### config.mk
export PLATFORM = ihp-sg13g2
export DESIGN_NAME = alu_sequencer
export DESIGN_NICKNAME = d
export VERILOG_FILES = /design/src/rtl/alu_pkg.sv /design/src/rtl/alu_regfile.sv /design/src/rtl/alu_sequencer.sv
export SDC_FILE = /design/constraint.sdc
export NUM_CORES = 1
export LEC_CHECK = 0
export ABC_CLOCK_PERIOD_IN_PS = 3000
export BUFFER_PORTS_ARGS = -buffer_cell sg13g2_buf_2
export CAP_MARGIN = 0
export CELL_PAD_IN_SITES_DETAIL_PLACEMENT = 1
export CELL_PAD_IN_SITES_GLOBAL_PLACEMENT = 2
export CORE_ASPECT_RATIO = 0.9
export CORE_MARGIN = 22
export CORE_UTILIZATION = 25
export CTS_CLUSTER_SIZE = 8
export DETAILED_ROUTE_END_ITERATION = 8
export MAX_ROUTING_LAYER = Metal4
export PLACE_DENSITY = 0.66
export SYNTH_ARGS = -nofsm -noshare
export SYNTH_HDL_FRONTEND = slang
export SYNTH_SLANG_ARGS = --single-unit
### constraint.sdc
create_clock -name clk -period 3 [get_ports clk]
set_clock_uncertainty 0.15 [all_clocks]
set_input_delay 0.15 -clock clk [delete_from_list [all_inputs] [get_ports clk]]
set_output_delay 0.15 -clock clk [all_outputs]
set_load 0.02 [all_outputs]
### src/rtl/alu_pkg.sv
// Shared definitions for the ALU sequencer: opcodes, instruction fields, FSM states.
package alu_pkg;

  localparam int unsigned WIDTH = 4;
  localparam int unsigned NREGS = 4;

  localparam logic [2:0] OP_NOP = 3'b000;
  localparam logic [2:0] OP_AND = 3'b001;
  localparam logic [2:0] OP_ADD = 3'b010;
  localparam logic [2:0] OP_NOR = 3'b011;
  localparam logic [2:0] OP_SUB = 3'b100;
  localparam logic [2:0] OP_LDI = 3'b101;
  localparam logic [2:0] OP_CMP = 3'b110;
  localparam logic [2:0] OP_ILL = 3'b111;

  localparam int unsigned OP_MSB  = 8;
  localparam int unsigned OP_LSB  = 6;
  localparam int unsigned RD_MSB  = 5;
  localparam int unsigned RD_LSB  = 4;
  localparam int unsigned RS1_MSB = 3;
  localparam int unsigned RS1_LSB = 2;
  localparam int unsigned RS2_MSB = 1;
  localparam int unsigned RS2_LSB = 0;
  localparam int unsigned IMM_MSB = 3;
  localparam int unsigned IMM_LSB = 0;

  typedef enum logic [1:0] {
    IDLE,
    ISSUE,
    CAPTURE
  } state_e;

  // Opcode presented to the ALU; ops the ALU has no part in leave it holding.
  function automatic logic [2:0] alu_op_map(input logic [2:0] op);
    logic [2:0] mapped;
    mapped = OP_NOP;
    case (op)
      OP_AND, OP_ADD, OP_NOR, OP_SUB: mapped = op;
      OP_CMP:                         mapped = OP_SUB;
      default:                        mapped = OP_NOP;
    endcase
    return mapped;
  endfunction

endpackage

### src/rtl/alu_regfile.sv
// Small register file: one write port, two operand read ports and a debug read port.
module alu_regfile #(
  parameter int unsigned WIDTH = 4,
  parameter int unsigned NREGS = 4
) (
  input  logic             clk,
  input  logic             reset,
  input  logic             i_we,
  input  logic [1:0]       i_waddr,
  input  logic [WIDTH-1:0] i_wdata,
  input  logic [1:0]       i_raddr_a,
  input  logic [1:0]       i_raddr_b,
  input  logic [1:0]       i_dbg_addr,
  output logic [WIDTH-1:0] o_rdata_a,
  output logic [WIDTH-1:0] o_rdata_b,
  output logic [WIDTH-1:0] o_dbg_data
);

  logic [WIDTH-1:0] r_mem [NREGS];

  always_ff @(posedge clk or posedge reset) begin
    if (reset) begin
      for (int i = 0; i < NREGS; i++) begin
        r_mem[i] <= '0;
      end
    end else if (i_we) begin
      r_mem[i_waddr] <= i_wdata;
    end
  end

  assign o_rdata_a  = r_mem[i_raddr_a];
  assign o_rdata_b  = r_mem[i_raddr_b];
  assign o_dbg_data = r_mem[i_dbg_addr];

endmodule

### src/rtl/alu_sequencer.sv
// Drives a registered 4-bit ALU from register-register instructions, one per three cycles,
// writing results back to a local register file and reporting each completion.
module alu_sequencer #(
  parameter int unsigned WIDTH = 4,
  parameter int unsigned NREGS = 4
) (
  input  logic             clk,
  input  logic             reset,
  input  logic             i_instr_valid,
  output logic             o_instr_ready,
  input  logic [8:0]       i_instr,
  output logic [2:0]       o_alu_op,
  output logic [WIDTH-1:0] o_alu_a,
  output logic [WIDTH-1:0] o_alu_b,
  input  logic [WIDTH-1:0] i_alu_c,
  input  logic             i_alu_cf,
  input  logic             i_alu_zf,
  input  logic             i_alu_sf,
  output logic             o_res_valid,
  output logic             o_res_err,
  output logic [WIDTH-1:0] o_res_data,
  output logic             o_res_cf,
  output logic             o_res_zf,
  output logic             o_res_sf,
  input  logic [1:0]       i_dbg_addr,
  output logic [WIDTH-1:0] o_dbg_data
);
  import alu_pkg::*;

  state_e           r_state, w_state_next;
  logic [8:0]       r_instr;
  logic             r_res_valid, r_res_err;
  logic [WIDTH-1:0] r_res_data;
  logic             r_cf, r_zf, r_sf;

  logic [2:0]       w_op;
  logic [1:0]       w_rd, w_rs1, w_rs2;
  logic [WIDTH-1:0] w_imm, w_rdata_a, w_rdata_b, w_res_data;
  logic             w_we, w_alu_flags, w_ldi_flags;

  assign w_op  = r_instr[OP_MSB:OP_LSB];
  assign w_rd  = r_instr[RD_MSB:RD_LSB];
  assign w_rs1 = r_instr[RS1_MSB:RS1_LSB];
  assign w_rs2 = r_instr[RS2_MSB:RS2_LSB];
  assign w_imm = r_instr[IMM_MSB:IMM_LSB];

  alu_regfile #(
    .WIDTH(WIDTH),
    .NREGS(NREGS)
  ) u_regfile (
    .clk       (clk),
    .reset     (reset),
    .i_we      (w_we),
    .i_waddr   (w_rd),
    .i_wdata   (w_res_data),
    .i_raddr_a (w_rs1),
    .i_raddr_b (w_rs2),
    .i_dbg_addr(i_dbg_addr),
    .o_rdata_a (w_rdata_a),
    .o_rdata_b (w_rdata_b),
    .o_dbg_data(o_dbg_data)
  );

  always_ff @(posedge clk or posedge reset) begin
    if (reset) begin
      r_state <= IDLE;
    end else begin
      r_state <= w_state_next;
    end
  end

  always_comb begin
    w_state_next  = r_state;
    o_instr_ready = 1'b0;
    o_alu_op      = OP_NOP;
    o_alu_a       = '0;
    o_alu_b       = '0;
    w_we          = 1'b0;
    w_res_data    = '0;
    w_alu_flags   = 1'b0;
    w_ldi_flags   = 1'b0;
    unique case (r_state)
      IDLE: begin
        o_instr_ready = 1'b1;
        if (i_instr_valid) w_state_next = ISSUE;
      end
      ISSUE: begin
        o_alu_op     = alu_op_map(w_op);
        o_alu_a      = w_rdata_a;
        o_alu_b      = w_rdata_b;
        w_state_next = CAPTURE;
      end
      CAPTURE: begin
        w_state_next = IDLE;
        case (w_op)
          OP_AND, OP_ADD, OP_NOR, OP_SUB: begin
            w_we        = 1'b1;
            w_res_data  = i_alu_c;
            w_alu_flags = 1'b1;
          end
          OP_CMP: begin
            w_res_data  = i_alu_c;
            w_alu_flags = 1'b1;
          end
          OP_LDI: begin
            w_we        = 1'b1;
            w_res_data  = w_imm;
            w_ldi_flags = 1'b1;
          end
          default: ;
        endcase
      end
      default: w_state_next = IDLE;
    endcase
  end

  always_ff @(posedge clk or posedge reset) begin
    if (reset) begin
      r_instr <= '0;
    end else if (o_instr_ready && i_instr_valid) begin
      r_instr <= i_instr;
    end
  end

  // Flags reset to the ALU's own reset flags so both sides agree after reset.
  always_ff @(posedge clk or posedge reset) begin
    if (reset) begin
      r_res_valid <= 1'b0;
      r_res_err   <= 1'b0;
      r_res_data  <= '0;
      r_cf        <= 1'b0;
      r_zf        <= 1'b1;
      r_sf        <= 1'b0;
    end else begin
      r_res_valid <= (r_state == CAPTURE);
      r_res_err   <= (r_state == CAPTURE) && (w_op == OP_ILL);
      if (r_state == CAPTURE) r_res_data <= w_res_data;
      if (w_alu_flags) begin
        r_cf <= i_alu_cf;
        r_zf <= i_alu_zf;
        r_sf <= i_alu_sf;
      end else if (w_ldi_flags) begin
        r_zf <= (w_imm == '0);
        r_sf <= w_imm[WIDTH-1];
      end
    end
  end

  assign o_res_valid = r_res_valid;
  assign o_res_err   = r_res_err;
  assign o_res_data  = r_res_data;
  assign o_res_cf    = r_cf;
  assign o_res_zf    = r_zf;
  assign o_res_sf    = r_sf;

endmodule

# Word level (Yosys, flattened, before mapping)
# Index checks and enable logic that the tools add are counted.
# Widths: inputs -> output; s select.
# totals
reg_bits	36
input_bits	21
word_cells	71
# classes
magnitude_cmp	5
eq_ne	10
n_mux	31
bitwise_logic	4
n_reduce_logical	9
# ops
cell	count
$mux 4	10
$bmux 4 s2	3
$bwmux 16	1
$eq 3x3->1 const B	4
$ge 3x3->1 const B	4
$not 2->3	4
$mux 1	11
$reduce_or 5->1	2
$demux 4 s2	1
$pmux 4 s2	1
$eq 3x2->1 const B	2
$pmux 3 s2	1
$logic_not 4->1	1
$pmux 2 s2	1
$reduce_or 4->1	1
$eq 3x1->1 const B	1
$logic_and 1x1->1	3
$lt 3x1->1 const B	1
$mux 3	1
$eq 2x1->1 const B	1
$eq 2x2->1 const B	1
$logic_not 2->1	1
$mux 2	1
$ne 2x2->1 const B	1
$reduce_bool 2->1	1

# Logic depth before layout (Yosys ltp)
# Gate-level depths: netlist (run 1).
# depth
ltp_word	6
depth_mapped	6

# By module
# From an unflattened synthesis (run 1), not the netlist that was laid out.
# unflattened
cells_unflattened	137
area_unflattened_um2	3289.4
# modules_own_cells
mod	instances	cells_per_inst	area_each_um2	seq_area_each_um2
alu_sequencer	1	83	1651.0	979.8
alu_regfile	1	54	1638.4	783.8

# Worst setup path before layout (run 1)
# OpenSTA, ideal clock, no wires.
# synth_timing
path_type	register -> register
startpoint	register r_instr[8]
endpoint	register u_regfile.r_mem[12] in the netlist's numbering
setup_ps	118
arrival_time_ps	982
required_time_ps	2732
slack_ps	1750
stages_incl_launch_ff	6
n_path_buf	1
period_less_slack_ps	1250
cell_sequence	dfrbpq_1 -> or3_1 -> buf_4 -> nand3_1 -> nand3b_1 -> mux2_1
# synth_via
elab_chain_cells	5
# synth_lines
element	line	rtl
start, declared	alu_sequencer.sv:31	logic [8:0] r_instr;
start signal, assigned	alu_sequencer.sv:121	r_instr <= i_instr;
$eq 3x3->1 (tied with other cells)	alu_sequencer.sv:95	case (w_op)
$reduce_or 5->1 (no line)	-	
$pmux 4 s2	alu_sequencer.sv:95	
$mux 4	alu_sequencer.sv:82	unique case (r_state)
$bwmux 16	alu_regfile.sv:27	r_mem[i_waddr] <= i_wdata;
end signal, assigned by index	alu_regfile.sv:27	
end, declared	alu_regfile.sv:19	logic [WIDTH-1:0] r_mem [NREGS];
# Several ways; a longest one is shown, not always the timed one.
# A chain may end at the register's enable or synchronous reset.

# Worst setup path after layout (run 1)
# layout_timing
startpoint	register r_state[0]
endpoint	register u_regfile.r_mem[12] in the netlist's numbering
# layout_via
elab_chain_cells	3
# layout_lines
element	line	rtl
start, declared	alu_sequencer.sv:30	state_e r_state, w_state_next;
start signal, assigned	alu_sequencer.sv:68	r_state <= w_state_next;
$eq 2x2->1 *	alu_sequencer.sv:82	
$mux 4	alu_sequencer.sv:82	
$bwmux 16	alu_regfile.sv:27	
# Mark *: on every way between the ends. The rest lies on a longest branch, timed or not.

==> results of run 1 <==
[power groups by stage]
stage / clock network [mW] / registers [mW] / logic, mW
after floorplan: 0 / 0.918 / 0.268
after global placement: 0 / 0.953 / 0.365
after detailed placement: 0 / 0.951 / 0.368
after CTS: 0.232 / 0.943 / 0.379
after global routing: 0.250 / 0.960 / 0.399
final: 0.226 / 0.939 / 0.369
[registers in the layout, indices dropped and copies added, names as in the netlist]
register         flops
o_res_err            1
o_res_cf             1
o_res_data           4
u_regfile.r_mem     16
o_res_valid          1
r_instr              9
r_state              2
o_res_sf             1
o_res_zf             1
[layout make-up]
class / instances / area share [%]
Clock buffer: 9 / 3.22
Clock inverter: 4 / 0.536
Inverter: 11 / 1.61
Multi-Input combinational cell: 87 / 35.3
Sequential cell: 36 / 43.4
Timing Repair Buffer: 64 / 15.9
[cells by family after synthesis]
family | after synthesis
and+or+nand+nor | 40
AOI/OAI and AO/OA | 9
DFF | 36
buffers and inverters | 20
muxes | 38
[per-layer routing]
layer | global-route usage, % | vias to the layer above
Metal3 | 6.15 | 0
Metal4 | 0 | 0
Metal2 | 9.62 | 526
Metal5 | - | -
Metal1 | - | 691
[cells in the final DEF, fill, tap and decap left out, drive strengths merged]
cell type,n
nor2,1
nand3b,1
nor2b,3
mux4,12
o21ai,5
nand2b,2
nand2,3
nand4,6
or2,2
nor4,1
and2,11
buf,62
dfrbpq,36
a21o,4
nor3,3
mux2,26
or3,1
and4,1
dlygate4sd3,11
inv,15
nand3,5
[metrics by stage]
stage	util [%]	instances	setup slack [ps]
finish	31.6	211	1410
global route	31.6	211	1260
CTS	31.6	211	1390
detailed placement	29.0	187	1410
global placement	29.0	187	1410
floorplan	-	143	1750
[worst max-delay path: stages, from the launching register on]
cell and delay (ps):
dfrbpq_1 180, nand2b_2 160, inv_4 40, nand4_1 370, o21ai_1 400, mux2_1 180
[how the worst min path moves through the flow]
stage / slack (ps) / endpoint
CTS: 2 / o_res_sf$_DFFE_PP0P_
finish: 20 / o_res_sf$_DFFE_PP0P_
detailed placement: 140 / o_res_sf$_DFFE_PP0P_
global placement: 150 / o_res_sf$_DFFE_PP0P_
floorplan: 130 / o_res_cf$_DFFE_PP0P_
global route: 2 / o_res_sf$_DFFE_PP0P_
==> out/qor.yml, run 1 <==
status: "complete, no violations"
worst_ep_required_time_ps: 2960
initial_core_util_pct: 25.9
die_height_um: 154
synth_area_leader_cell: "dfrbpq_1"
antennaDiodeCount: 0
yosysSeqAreaShare_pct: 52.9
setup_violations: 0
start_kind: "flip-flop"
whs_ps: 16.4
crit_start: "r_state[0]$_DFFE_PP0P_"
dr.pass1.iters: 2
rows: 28
rr_startpoint: "r_state[0]$_DFFE_PP0P_"
postCtsSetupBuffers: 0
post-synth-top-count-cell: "dfrbpq_1"
antenna_found_initial: 0
rsz0062_at_grt: "no"
nFillCells: 900
die_w_um: 166
rr_endpoint: "u_regfile.r_mem[12]$_DFFE_PP0P_"
synth_cells: 143
holdBufCountCts: 11
ys_ff_latch: 36
worstPathArrival_ps: 1550
muxShareOfSynthArea_pct: 27.9
grt_pass1_wl_mm: 10.4
ys_warn_count: 1
grt_pass1_vias: 1392
hold_depth: 4
route.top_layer_used: "Metal3"
cts_resized: 0
power_density_nw_per_um2: 378
critPathCapture: "u_regfile.r_mem[12]$_DFFE_PP0P_"
synth_compound_area_share_pct: 2.88
drc: 0
routabilityCongestion: 0.628
drt-metal2-wl_mm: 3.74
finalHoldViolCount: 0
clkLatencyLatePin_ps: 230
power_switching_mw: 0.356
nWellTaps: 0
fin_area_um2: 4060
syn-num-nets: 164
die_area_um2: 25500
max_freq_mhz: 629
cp_max_fo: 8
synth-simple-area-share_pct: 12.2
holdCritPathClass: "primary input to flip-flop"
power_frac_comb_pct: 24.1
grtUsageTotal_pct: 5.35
viasPerCell: 5.77
cellLeakagePower_nw: 554
internal_power_mw: 1.18
drive_gt1_share_pct: 28.0
routed-via-count: 1217
wl_metal4_um: 0
register_area_um2: 1760
avgRoutedWirePerCell_um: 32.4
ir_drop_mv: 3.33
cts.clk_slew.worst_paths_ps: 40
ys.flop_type: "dfrbpq_1"
synth.distinct_cells: 23
nets: 230
ys_top_cells_by_count: "dfrbpq_1 (36), mux2_1 (26), mux4_1 (12), and2_1 (11), inv_1 (10)"
core_um2: 12900
pin_count: 46
min_from: "i_alu_sf"
synth_comb_area_leader: "multiplexers"
critPathKind: "flip-flop to flip-flop"
dpl_cell_area_um2: 3730
seqPwrFrac_pct: 61.2
drtIter0Drc: 70
synth_xor_area_share_pct: 0
p_sw_share_pct: 23.2
multi_input_area_um2: 1430
total_power_mw: 1.53
cts_htree_levels: 3
maxCapViolCount: 0
tightest_slew_ps: 418
dp_hpwl_mm: 5.34
wl_metal3_mm: 3.10
detail-route-antenna-nets: 0
drv_fanout: 0
slew-limit-headroom_pct: 83.3
gr-total-overflow: 0
netlist_top_cells_area: "dfrbpq_1 (53%), mux2_1 (14%), mux4_1 (14%)"
r2r_slack_ps: 1410
clock_power_share_pct: 14.7
syn_avg_cell_area_um2: 23.3
cts_tree: "done"
syn_area_um2: 3330
tns_ps: 0
numCtsBuffers: 9
slew_violations: 0
area_delta_synth_final_pct: 21.8
end_kind: "flip-flop"
min_period_ps: 1590
root_buffer: "buf_4"
cts_sinks: 36
clockBufferDepth: 2
period_share_pct: 53.0
synth.top_cell.area_share_pct: 52.9
portBuffers: 45
grt_max_degree: 9
wirelength_mm: 6.85
r2r_cells: 5
Note: power is estimated with default switching activity, not from simulation.
==> inputs of run 2 (changes only) <==
ABC_AREA = 1   (was not set)
ABC_CLOCK_PERIOD_IN_PS = 1590   (was 3000)
PLACE_DENSITY = 0.72   (was 0.66)
clock period = 1.59 ns   (was 3 ns; I/O delays follow)
==> out/qor.yml, run 2 <==
routabilityCongestion: 0.597
r2r_slack_ps: 120
ir_drop_mv: 27.9
largest_reg_flops: 16
synth_cells: 255
cp_common_cell: "dlygate4sd3_1"
syn_avg_cell_area_um2: 13.9
dpl_cell_area_um2: 4050
rr_endpoint: "r_instr[6]$_DFFE_PP0P_"
grt_pass1_vias: 2105
rr_startpoint: "r_state[0]$_DFFE_PP0P_"
cp_slowest_cell: "dlygate4sd3_1"
wirelength_mm: 9.25
post-synth-top-count-cell: "nand2_1"
drtIter0Drc: 94
clockBufferDepth: 2
ys.flop_type: "dfrbpq_1"
start_kind: "flip-flop"
portBuffers: 45
cp_max_fo: 4
rows: 29
synth_area_leader_cell: "dfrbpq_1"
tns_ps: 0
pin_count: 46
die_w_um: 170
power_density_nw_per_um2: 709
end_kind: "flip-flop"
final_util_pct: 33.1
maxCapViolCount: 0
synth.distinct_cells: 18
clkLatencyLatePin_ps: 230
layout.cells.most_common_list: "nand2_1 (67), buf_2 (46), a21oi_1 (41)"
antenna_found_initial: 0
wl_metal3_mm: 4.18
area_delta_synth_final_pct: 28.0
tightest_slew_ps: 296
ys_warn_count: 1
nWellTaps: 0
worst_ep_required_time_ps: 1550
ys_ff_latch: 36
cts_htree_levels: 3
synth.top_cell.area_share_pct: 49.7
final_common_cell: "nand2_1"
status: "complete, no violations"
rsz0062_at_grt: "no"
finalHoldViolCount: 0
initial_core_util_pct: 25.8
slew_violations: 0
cp_top_family: "buffers and inverters"
gr-total-overflow: 0
holdCritPathClass: "primary input to async pin"
netlist_top_cells_area: "dfrbpq_1 (50%), nand2_1 (14%), a21oi_1 (10%)"
crit_chain: "nor2_2 > nand2_2 > nor2_1 > dlygate4sd3_1 > a21oi_1 > dlygate4sd3_1"
drt-metal2-wl_mm: 5.00
avgRoutedWirePerCell_um: 26.7
period_share_pct: 92.3
min_period_ps: 1470
nFillCells: 1035
cpPeakStageDelay_ps: 380
nets: 365
die_height_um: 157
cellLeakagePower_nw: 563
dp_hpwl_mm: 7.37
routed-via-count: 1946
whs_ps: 88.5
antennaDiodeCount: 0
detail-route-antenna-nets: 0
yosysSeqAreaShare_pct: 49.7
cts.clk_slew.worst_paths_ps: 50
critPathBufInv: 2
syn-num-nets: 276
drc: 0
cts_tree: "done"
r2r_cells: 6
cts_sinks: 36
core_um2: 13700
grt_max_degree: 9
dr.pass1.iters: 4
ys_top_cells_by_count: "nand2_1 (67), a21oi_1 (41), dfrbpq_1 (36), inv_1 (27), nand3_1 (18)"
slew-limit-headroom_pct: 88.2
critPathKind: "flip-flop to flip-flop"
die_area_um2: 26600
drv_fanout: 0
grt_pass1_wl_mm: 14.0
numCtsBuffers: 9
syn_area_um2: 3550
top_register: "u_regfile.r_mem"
worstPathArrival_ps: 1430
fin_area_um2: 4540
viasPerCell: 5.62
root_buffer: "buf_4"
max_freq_mhz: 682
wl_metal4_um: 60
grtUsageTotal_pct: 6.71
drive_gt1_share_pct: 21.7
setup_violations: 0
run 2: cell types whose count changed after synthesis, sizes merged, moves of 4 or more:
| cell | before | now |
|---|---|---|
| a22oi | 0 | 4 |
| buf | 9 | 5 |
| inv | 11 | 31 |
| mux2 | 26 | 1 |
| nand2 | 3 | 75 |
| a21o | 4 | 0 |
| o21ai | 5 | 16 |
| nand3 | 5 | 18 |
| and2 | 11 | 0 |
| mux4 | 12 | 0 |
| nor2 | 1 | 19 |
| a21oi | 0 | 41 |
run 2: final cells by class:
cell class / count / area, um^2 / share of cell area [%]
flip-flops and latches: 36 / 1770 / 38.9
multi-input cells: 183 / 1560 / 34.4
repair buffers: 83 / 875 / 19.3
inverters: 31 / 187 / 4.12
clock buffers: 9 / 131 / 2.88
clock inverters: 4 / 21.8 / 0.479
run 2: per-layer routing:
layer / global-route usage (%) / vias to the layer above / share of wire [%]
Metal5: - / - / 0
Metal4: 0 / 0 / 0.65
Metal3: 7.93 / 14 / 45
Metal2: 11.8 / 885 / 54
Metal1: - / 1047 / -
run 2: cell families (layout without fill, tap and decap cells):
logic type / Yosys count / in the layout / share of synthesized area (%)
AND/OR/NAND/NOR: 121 / 121 / 27.6
AO/OA/AOI/OAI: 61 / 61 / 15.8
flip-flops: 36 / 36 / 49.7
buffers and inverters: 36 / 127 / 6.39
multiplexers: 1 / 1 / 0.511
run 2: worst max-delay path by stage:
stage	depth (start not counted)	slack, ps	start	endpoint
finish	6	120	r_state[0]$_DFFE_PP0P_	r_instr[6]$_DFFE_PP0P_
global route	6	5	r_state[1]$_DFFE_PP0P_	r_instr[6]$_DFFE_PP0P_
CTS	6	50	r_state[0]$_DFFE_PP0P_	r_instr[6]$_DFFE_PP0P_
detailed placement	8	390	r_state[0]$_DFFE_PP0P_	u_regfile.r_mem[6]$_DFFE_PP0P_
global placement	8	410	r_state[0]$_DFFE_PP0P_	u_regfile.r_mem[2]$_DFFE_PP0P_
floorplan	1	530	reset	o_res_cf$_DFFE_PP0P_
run 2: where the power goes:
part	internal [mW]	switching, mW
Combinational	0.345	0.512
Sequential	1.68	0.236
Clock	0.215	0.225
Total	2.24	0.973
run 2: metrics by stage:
stage	instances	worst slack (ps)	power [mW]
finish	346	123	3.22
global route	346	4.65	3.41
CTS	343	46.8	3.25
detailed placement	311	386	2.77
global placement	311	409	2.75
floorplan	255	527	2.37
run 2: repair_timing:
action	CTS	global route
hold endpoints to repair	17	0
hold buffers	19	0
resized for setup	0	2
setup buffers	0	3
endpoints found under the setup margin	0	1
==> inputs of run 3 (changes only) <==
PLACE_DENSITY = 0.67   (was 0.72)
==> out/qor.yml, run 3 (synthesis gave the netlist of run 2 again) <==
tightest_slew_ps: 280
maxCapViolCount: 0
setup_violations: 0
die_w_um: 170
postCtsSetupBuffers: 0
layout.cells.most_common_list: "nand2_1 (67), buf_2 (47), a21oi_1 (41)"
fin_area_um2: 4460
clkLatencyLatePin_ps: 230
cp_common_cell: "a21oi_1"
final_common_cell: "nand2_1"
cpPeakStageDelay_ps: 200
pin_count: 46
seqPwrFrac_pct: 60.1
die_height_um: 157
routed-via-count: 1912
cts_sinks: 36
wl_metal3_mm: 4.08
slew_violations: 0
drt-metal2-wl_mm: 4.73
largest_reg_flops: 16
nWellTaps: 0
final_util_pct: 32.5
slew-limit-headroom_pct: 88.8
grt_pass1_vias: 2108
power_switching_mw: 0.942
initial_core_util_pct: 25.8
critPathBufInv: 3
drtIter0Drc: 88
cp_slowest_cell: "dfrbpq_1"
rr_startpoint: "r_state[0]$_DFFE_PP0P_"
wirelength_mm: 8.93
grtUsageTotal_pct: 6.58
antennaDiodeCount: 0
start_kind: "flip-flop"
avgRoutedWirePerCell_um: 26.3
total_power_mw: 3.17
status: "complete, no violations"
cts_htree_levels: 3
cts.clk_slew.worst_paths_ps: 40
rsz0062_at_grt: "no"
r2r_cells: 8
cp_max_fo: 8
crit_chain: "inv_1 > buf_1 > a21oi_1 > o21ai_1 > a21oi_1 > buf_2"
gr-total-overflow: 0
max_freq_mhz: 774
drc: 0
power_frac_comb_pct: 26.2
dp_hpwl_mm: 7.19
grt_pass1_wl_mm: 13.7
r2r_slack_ps: 390
power_density_nw_per_um2: 711
holdCritPathClass: "primary input to async pin"
dr.pass1.iters: 4
ir_drop_mv: 4.40
nets: 359
min_period_ps: 1290
clockBufferDepth: 2
critPathCapture: "o_alu_b[2]"
period_share_pct: 81.2
end_kind: "output port"
crit_cells: 6
grt_max_degree: 9
finalHoldViolCount: 0
wl_metal4_um: 124
detail-route-antenna-nets: 0
antenna_found_initial: 0
root_buffer: "buf_4"
whs_ps: 89.1
internal_power_mw: 2.23
viasPerCell: 5.62
clock_power_share_pct: 13.6
cts_tree: "done"
crit_start: "r_instr[0]$_DFFE_PP0P_"
rows: 29
p_sw_share_pct: 29.7
drv_fanout: 0
numCtsBuffers: 9
dpl_cell_area_um2: 4030
critPathKind: "flip-flop to output port"
worst_ep_required_time_ps: 1360
die_area_um2: 26600
top_register: "u_regfile.r_mem"
area_delta_synth_final_pct: 25.7
portBuffers: 45
rr_endpoint: "u_regfile.r_mem[0]$_DFFE_PP0P_"
drive_gt1_share_pct: 21.5
cts_resized: 0
core_um2: 13700
cellLeakagePower_nw: 571
cp_top_family: "buffers and inverters"
tns_ps: 0
worstPathArrival_ps: 1060
nFillCells: 1026
routabilityCongestion: 0.603
## run 3: cell types whose count changed in the layout (fill, tap and decap cells not counted)
cell,previous run,this run
dlygate4sd3_1,19,17
nor2_2,6,5
buf_1,17,13
dfrbpq_1,35,36
buf_8,1,0
buf_2,46,47
dfrbpq_2,1,0
nor2_1,13,14
## run 3: per-stage QoR
| stage | std cells | setup WS, ps |
|---|---|---|
| detailed placement | 310 | 388 |
| finish | 340 | 298 |
| CTS | 340 | 249 |
| global placement | 310 | 391 |
| global route | 340 | 141 |
| floorplan | 255 | 527 |
## run 3: power by group through the flow
stage                     clock network (mW)  logic (mW)  registers, mW
after floorplan                            0       0.501           1.87
final                                  0.433       0.832           1.91
after detailed placement                   0       0.819           1.93
after global placement                     0       0.812           1.93
after global routing                   0.481       0.940           1.95
after CTS                              0.445       0.849           1.92
## run 3: area by class of cell
cell class	instances	area [um^2]	share of cell area, %
clock buffer	9	131	2.93
multi-input combinational	183	1560	34.9
inverter	31	187	4.19
timing repair buffer	77	798	17.9
sequential	36	1760	39.5
clock inverter	4	21.8	0.488
## run 3: how the worst min path moves through the flow
stage / start / end / slack (ps) / cells past startpoint
CTS: reset / u_regfile.r_mem[14]$_DFFE_PP0P_ / 110 / 2
floorplan: i_instr[0] / r_instr[0]$_DFFE_PP0P_ / 40 / 2
finish: reset / u_regfile.r_mem[10]$_DFFE_PP0P_ / 90 / 2
global placement: i_instr[6] / r_instr[6]$_DFFE_PP0P_ / 100 / 3
global route: reset / u_regfile.r_mem[10]$_DFFE_PP0P_ / 100 / 2
detailed placement: i_instr[8] / r_instr[8]$_DFFE_PP0P_ / 110 / 3
## run 3: metal layers
layer	up-vias	share of wire (%)	global-route usage [%]
Metal2	855	53	11.6
Metal4	0	1.4	0.0693
Metal5	-	0	-
Metal1	1038	-	-
Metal3	19	46	7.70
## run 3: worst register-to-register path: cells and delay by family (launching register included)
| family | cells | stage delay, ps |
|---|---|---|
| flops | 1 | 200 |
| simple gates | 6 | 570 |
| buf+inv | 2 | 180 |
## run 3: what timing repair did
action                                  4_1_cts  5_1_grt
hold endpoints to repair                     17        0
endpoints found under the setup margin        0        0
hold buffers                                 17        0
